$ cat config.mk
export PLATFORM = asap7
export DESIGN_NAME = seq_bitwise_unit
export DESIGN_NICKNAME = d
export VERILOG_FILES = /design/src/rtl/seq_bitwise_unit.sv
export SDC_FILE = /design/constraint.sdc
export NUM_CORES = 1
export LEC_CHECK = 0
export BUFFER_PORTS_ARGS = -buffer_cell BUFx3_ASAP7_75t_R
export CAP_MARGIN = 15
export CELL_PAD_IN_SITES_DETAIL_PLACEMENT = 0
export CELL_PAD_IN_SITES_GLOBAL_PLACEMENT = 1
export CORE_ASPECT_RATIO = 0.7
export CORE_MARGIN = 2
export CORE_UTILIZATION = 42
export CORNER = BC
export CTS_BUF_LIST = BUFx8_ASAP7_75t_R
export CTS_CLUSTER_SIZE = 10
export DETAILED_ROUTE_END_ITERATION = 10
export GPL_TIMING_DRIVEN = 1
export MAX_ROUTING_LAYER = M5
export PLACE_DENSITY = 0.9
export RECOVER_POWER = 100
export SLEW_MARGIN = 20
export SYNTH_ARGS = -nofsm -noshare
export SYNTH_HDL_FRONTEND = slang
export SYNTH_SLANG_ARGS = --single-unit
$ cat constraint.sdc
# times in ps, capacitances in fF
create_clock -name clk -period 245 [get_ports clk]
set_clock_uncertainty 20 [all_clocks]
set_input_delay 24.5 -clock clk [delete_from_list [all_inputs] [get_ports clk]]
set_output_delay 24.5 -clock clk [all_outputs]
set_load 3 [all_outputs]
$ cat src/rtl/seq_bitwise_unit.sv
// seq_bitwise_unit
//   Multi-cycle bitwise logic unit. One SLICE-wide logic slice is reused
//   over WIDTH/SLICE cycles, LSB slice first, to compute AND/OR/XOR/NOR of
//   two WIDTH-bit operands. Valid/ready handshake on both sides.
//
// Ports
//   clk        system clock, rising edge
//   rst        synchronous active-high reset
//   in_valid   operands/op valid
//   in_ready   unit idle and able to accept (combinational from state)
//   op         00 AND, 01 OR, 10 XOR, 11 NOR
//   a, b       operands
//   out_valid  r/zero hold a completed result
//   out_ready  consumer accepts the result
//   r          result register
//   zero       r == 0, meaningful while out_valid = 1
//
// state | meaning
// ------+------------------------------------------------------------
// IDLE  | waiting for in_valid; in_ready = 1
// BUSY  | writing one slice of r per cycle from the latched operands
// DONE  | result held with out_valid = 1 until out_ready

module seq_bitwise_unit #(
  parameter int WIDTH = 32,
  parameter int SLICE = 4
) (
  input  logic             clk,
  input  logic             rst,
  input  logic             in_valid,
  output logic             in_ready,
  input  logic [1:0]       op,
  input  logic [WIDTH-1:0] a,
  input  logic [WIDTH-1:0] b,
  output logic             out_valid,
  input  logic             out_ready,
  output logic [WIDTH-1:0] r,
  output logic             zero
);

  localparam int NSLICE = WIDTH / SLICE;
  localparam int CW     = (NSLICE > 1) ? $clog2(NSLICE) : 1;

  generate
    if ((SLICE < 1) || ((WIDTH % SLICE) != 0)) begin : g_bad_slice
      $error("seq_bitwise_unit: WIDTH must be an integer multiple of SLICE");
    end
  endgenerate

  typedef enum logic [1:0] {IDLE, BUSY, DONE} state_t;

  state_t           state;
  logic [CW-1:0]    cnt;
  logic [1:0]       op_q;
  logic [WIDTH-1:0] a_q;
  logic [WIDTH-1:0] b_q;
  logic [WIDTH-1:0] r_nxt;

  function automatic logic [SLICE-1:0] slice_op(input logic [1:0]       o,
                                                input logic [SLICE-1:0] x,
                                                input logic [SLICE-1:0] y);
    case (o)
      2'b00:   return x & y;
      2'b01:   return x | y;
      2'b10:   return x ^ y;
      default: return ~(x | y);
    endcase
  endfunction

  // Only the slice selected by cnt changes; the compare-per-slice form keeps
  // the slice select legal for any NSLICE, including NSLICE = 1.
  always_comb begin
    r_nxt = r;
    for (int i = 0; i < NSLICE; i++) begin
      if (cnt == CW'(i)) begin
        r_nxt[i*SLICE +: SLICE] = slice_op(op_q, a_q[i*SLICE +: SLICE], b_q[i*SLICE +: SLICE]);
      end
    end
  end

  assign in_ready = (state == IDLE);

  always_ff @(posedge clk) begin
    if (rst) begin
      state     <= IDLE;
      cnt       <= '0;
      r         <= '0;
      zero      <= 1'b0;
      out_valid <= 1'b0;
    end else begin
      case (state)
        IDLE: begin
          if (in_valid) begin
            a_q   <= a;
            b_q   <= b;
            op_q  <= op;
            r     <= '0;
            cnt   <= '0;
            state <= BUSY;
          end
        end
        BUSY: begin
          r <= r_nxt;
          if (cnt == CW'(NSLICE - 1)) begin
            // flag from the completed value, so it is valid together with out_valid
            zero      <= (r_nxt == '0);
            out_valid <= 1'b1;
            state     <= DONE;
          end else begin
            cnt <= cnt + 1'b1;
          end
        end
        DONE: begin
          if (out_ready) begin
            out_valid <= 1'b0;
            state     <= IDLE;
          end
        end
        default: state <= IDLE;
      endcase
    end
  end

endmodule

=== Word-level counts from Yosys, hierarchy flattened ===
Index checks and enable logic that the tools add are counted.

* Register bits after elaboration: 105
* Input bits: 70
* Output and inout port bits: 35
* Logic and storage cells: 97

* Add/sub/neg operators: 1
* Eq/ne operators: 15
* Mux-type cells: 28
* Bitwise logic cells: 33
* Reductions and logical operators: 12

{| class="wikitable"
|+ Operators with widths
! operator !! count
|-
| $pmux 4 s3 || 8
|-
| $pmux 32 s2 || 1
|-
| $and 4x4->4 || 8
|-
| $logic_not 32->1 || 1
|-
| $mux 32 || 1
|-
| $mux 4 || 8
|-
| $not 4->4 || 8
|-
| $or 4x4->4 || 8
|-
| $xor 4x4->4 || 8
|-
| $eq 3x3->1 const B || 4
|-
| $reduce_and 3->1 || 4
|-
| $ne 2x2->1 const B || 4
|-
| $eq 3x2->1 const B || 2
|-
| $mux 2 || 3
|-
| $mux 3 || 2
|-
| $pmux 2 s3 || 1
|-
| $pmux 3 s2 || 1
|-
| $eq 2x1->1 const B || 2
|-
| $eq 2x2->1 const B || 2
|-
| $logic_not 2->1 || 2
|-
| $reduce_and 2->1 || 2
|-
| $reduce_bool 2->1 || 2
|-
| $add 3x1->3 const B || 1
|-
| $eq 3x1->1 const B || 1
|-
| 4 further kinds || 5
|}

=== Depth between registers and ports, before layout ===
* Depth after elaboration: 5
* Gate-level depth with buffers: 9
* Gate-level depth less buffers: 7

=== Least setup slack after synthesis ===
Ideal clock, no wire load.

* Path kind: flip-flop to flip-flop
* Start point: register op_q[0]
* End point: register zero
* Setup time: 15.0 ps
* Arrival: 218.1 ps
* Required time: 210.0 ps
* Slack: -8.1 ps
* Cell stages (with the launch flop): 10
* Buffers on the path: 2
* Clock period less this slack: 253.1 ps
* Path through: DFFHQNx1 BUFx12f BUFx12f XOR2x2 NAND2x1 AO221x1 AND4x1 AND5x1 AND5x1 AO21x2

* Word-level cells in the longest chain between the ends: 4
* Elaborated cells on any way between the ends: 20
* Those cells by class: 2 x eq/ne; 16 x mux; 2 x reduce/logical

{| class="wikitable"
|+ RTL lines
! what !! RTL line !! text
|-
| from (decl) || 54 || <nowiki>logic [1:0] op_q;</nowiki>
|-
| from (signal assigned) || 96 || <nowiki>op_q <= op;</nowiki>
|-
| $eq 2x2->1 (tied with other cells) || 62 || <nowiki>case (o)</nowiki>
|-
| $pmux 4 s3 || 62 ||
|-
| $mux 4 || 75 || <nowiki>if (cnt == CW'(i)) begin</nowiki>
|-
| $logic_not 32->1 * || 106 || <nowiki>zero <= (r_nxt == '0);</nowiki>
|-
| to (signal assigned) || 106 ||
|-
| to (decl) || 38 || <nowiki>output logic zero</nowiki>
|}

Every way passes the cells marked *; elsewhere a longest branch is shown, timed or not.
A chain may end at the register's enable or synchronous reset.

=== Worst setup path in the final report ===
Ends and elaborated chain as after synthesis.

==> results.py <==
metrics = {
    "global_routing": {
        "grt_pass1_vias": 6601,
        "grt_max_degree": 36,
        "grt_use_total_pct": 9.82,
        "overflow": 0,
        "grt_pass1_wl_mm": 3.36,
    },
    "layout": {
        "syn2layout_area_growth_pct": 35.0,
        "antenna_cells": 0,
        "drive_above_1_share_pct": 55.7,
        "postLayoutCoreUtil_pct": 58.2,
        "nNetsFinal": 1101,
        "final_cell_mix": "249 x BUFx2, 132 x BUFx3, 104 x DFFHQNx1, 101 x AO21x1, 72 x NOR2x1",
        "layout_commonest_cell": "BUFx2",
    },
    "power": {
        "total_leakage_power_nw": 81.1,
        "power_w": 0.00217,
        "power.density_mw_per_mm2": 18200,
        "peakVddDrop_v": 0.00561,
    },
    "critical_path": {
        "slowest_delay_ps": 61,
        "path_delay_family": "simple AND/OR/NAND/NOR gates",
        "cpMostUsedCell": "AND5x1",
        "cp_data_arrival_time_ps": 281,
        "path_cells": "BUFx6f > XOR2x2 > NAND2x1 > OA211x2 > OA22x2 > AND5x1 > AND5x1 > AO21x2",
        "path_class": "reg -> reg",
        "cp.required_ps": 261,
        "endpoint_kind": "flop",
        "cpMaxStageDelayCell": "DFFHQNx3",
        "path_max_fanout": 22,
        "cp-start-kind": "flop",
        "critPathBufInv": 1,
    },
    "route": {
        "drc": 0,
        "drtIter0Drc": 187,
        "finalWirelength_mm": 2.21,
        "m3_length_um": 950,
        "via_count": 7494,
        "wl_per_cell_um": 1.97,
        "firstDrtPassIters": 4,
        "antenna_left": 0,
        "via_per_inst": 6.67,
        "wl_m2_um": 954,
        "wl_m4_um": 229,
    },
    "floorplanning": {
        "die_w_um": 21.3,
        "start_util_pct": 43.1,
        "io_pins": 105,
        "rows": 44,
        "coreArea_um2": 205,
        "dieArea_um2": 344,
        "die_h_um": 16.1,
    },
    "sta": {
        "slew_violations": 0,
        "slew_headroom_pct": 51.7,
        "finalCriticalPeriod_ps": 265,
        "post-route-period-util_pct": 108,
        "grt_setup_unrepaired": "yes",
        "fmax_mhz": 3770,
        "setup_ws_ps": -20.3,
        "worst_pin_slew_ps": 155,
        "setup_viol": 9,
        "setup-tns-final_ps": -30.3,
        "hold_viol_final": 0,
    },
    "synthesis": {
        "synth-seq-cells": 105,
        "synth_cell_types": 30,
        "yosysSeqAreaShare_pct": 34.7,
        "syn-num-nets": 751,
        "syn_area_um2": 88.2,
        "avgSynthCellArea_um2": 0.130,
        "yosys_warnings": 1,
        "netlist_instances": 681,
    },
    "cts": {
        "cts_setup_buffers": 0,
        "cts_tree": "done",
        "cts.sinks": 105,
        "numCtsBuffers": 9,
        "clock_path_buffers": 2,
        "clkTransAtPathRegs_ps": 15,
        "htree_num_levels": 3,
        "cts_root_buf": "BUFx8",
        "clk_latency_ps": 44,
    },
    "run_status": {
        "status": "finished, violations left",
        "violations": "setup timing",
    },
    "hold_path": {
        "hold_class": "in -> reg",
    },
    "job": {
        "drv_cap": 0,
    },
    "placed_design": {
        "port_buffers": 104,
        "dpl.hpwl_mm": 1.55,
        "globalplace.congestion": 0.626,
    },
}
worst min-delay path: cells and delay by family:
kind | cells | cell delay (ps)
buf+inv | 2 | 22
simple gates | 2 | 17
compound gates | 1 | 13
through the flow:
stage	instances	area [um2]	hold slack (ps)	worst slack (ps)
2_1_floorplan	681	88.4	8.08	-2.81
3_3_place_gp	905	103	19.0	-22.9
3_5_place_dp	905	103	19.2	-24.6
4_1_cts	1106	119	-26.6	-17.0
5_1_grt	1124	119	1.03	-23.9
6_report	1124	119	2.14	-20.3
cell families after synthesis:
logic type / count (synthesis) / synth area share [%]
AO/OA/AOI/OAI: 206 / 25.6
buffers and inverters: 93 / 7.70
AND/OR/NAND/NOR: 213 / 21.4
XOR/XNOR: 33 / 6.00
adder cells (fa/ha/maj): 31 / 4.61
flip-flops: 105 / 34.7
routing by layer:
metal	GRT usage [%]	vias to the layer above	part of all wire, %
M1	-	3024	-
M5	1.99	0	3.5
M7	-	-	0
M3	13.2	451	43
M2	19.1	3954	43
M4	2.69	65	10
M6	-	0	0
Yosys cell counts:
master,number,area share (%)
AO21x2,1,0.12
BUFx3,4,0.40
OR2x2,8,0.79
OAI22x1,26,4.3
AND4x1,7,0.81
INVx1,42,2.1
XNOR2x2,1,0.18
BUFx4,1,0.12
AND2x2,38,3.8
OR3x1,8,0.79
DFFHQNx1,105,35
INVx2,1,0.066
BUFx6f,7,1.2
AO21x1,101,10
AO32x1,1,0.13
XOR2x2,32,5.8
AOI21x1,9,1.2
AND3x1,7,0.69
AND5x1,4,0.53
MAJx2,31,4.6
NOR2x1,72,7.1
AO221x1,6,0.99
NAND2x1,69,6.8
OA22x2,23,3.8
OA211x2,28,3.7
BUFx2,33,2.7
BUFx12f,3,0.89
AOI22x1,2,0.33
BUFx4f,2,0.26
OA21x2,9,1.0
registers in the layout, summed over array words and instances, names as in the netlist:
name / count
a_q: 32
b_q: 32
cnt: 3
op_q: 2
out_valid: 1
r: 32
state: 2
zero: 1
timing repair:
item / 4_1_cts / 5_1_grt
gates cloned: 0 / 0
endpoints found under the setup margin: 2 / 14
hold endpoints to repair: 75 / 13
gates resized for setup: 1 / 2
hold buffers: 185 / 18
worst paths after layout:
check | end | start | slack [ps] | cells after the start
worst max-delay path | zero$_SDFFE_PP0P_ | op_q[0]$_DFFE_PP_ | -20 | 8
worst min-delay path | state[1]$_SDFFE_PP0P_ | out_ready | 2 | 5
worst max register to register | zero$_SDFFE_PP0P_ | op_q[0]$_DFFE_PP_ | -20 | 8
worst min register to register | r[6]$_SDFFE_PP0P_ | r[6]$_SDFFE_PP0P_ | 28 | 2
cell type report:
type	count	area [um2]
Clock buffer	10	1.75
Clock inverter	6	0.408
Fill cell	987	85.5
Inverter	43	1.90
Multi-Input combinational cell	483	50.9
Sequential cell	105	30.6
Tap cell	88	2.57
Timing Repair Buffer	389	31.0
power breakdown:
group          switching (W)  total, W  internal [W]
clock network       0.000232  0.000428      0.000196
logic               0.000348  0.000879      0.000531
registers          0.0000946  0.000860      0.000765
Power figures use the tool's default switching activity.
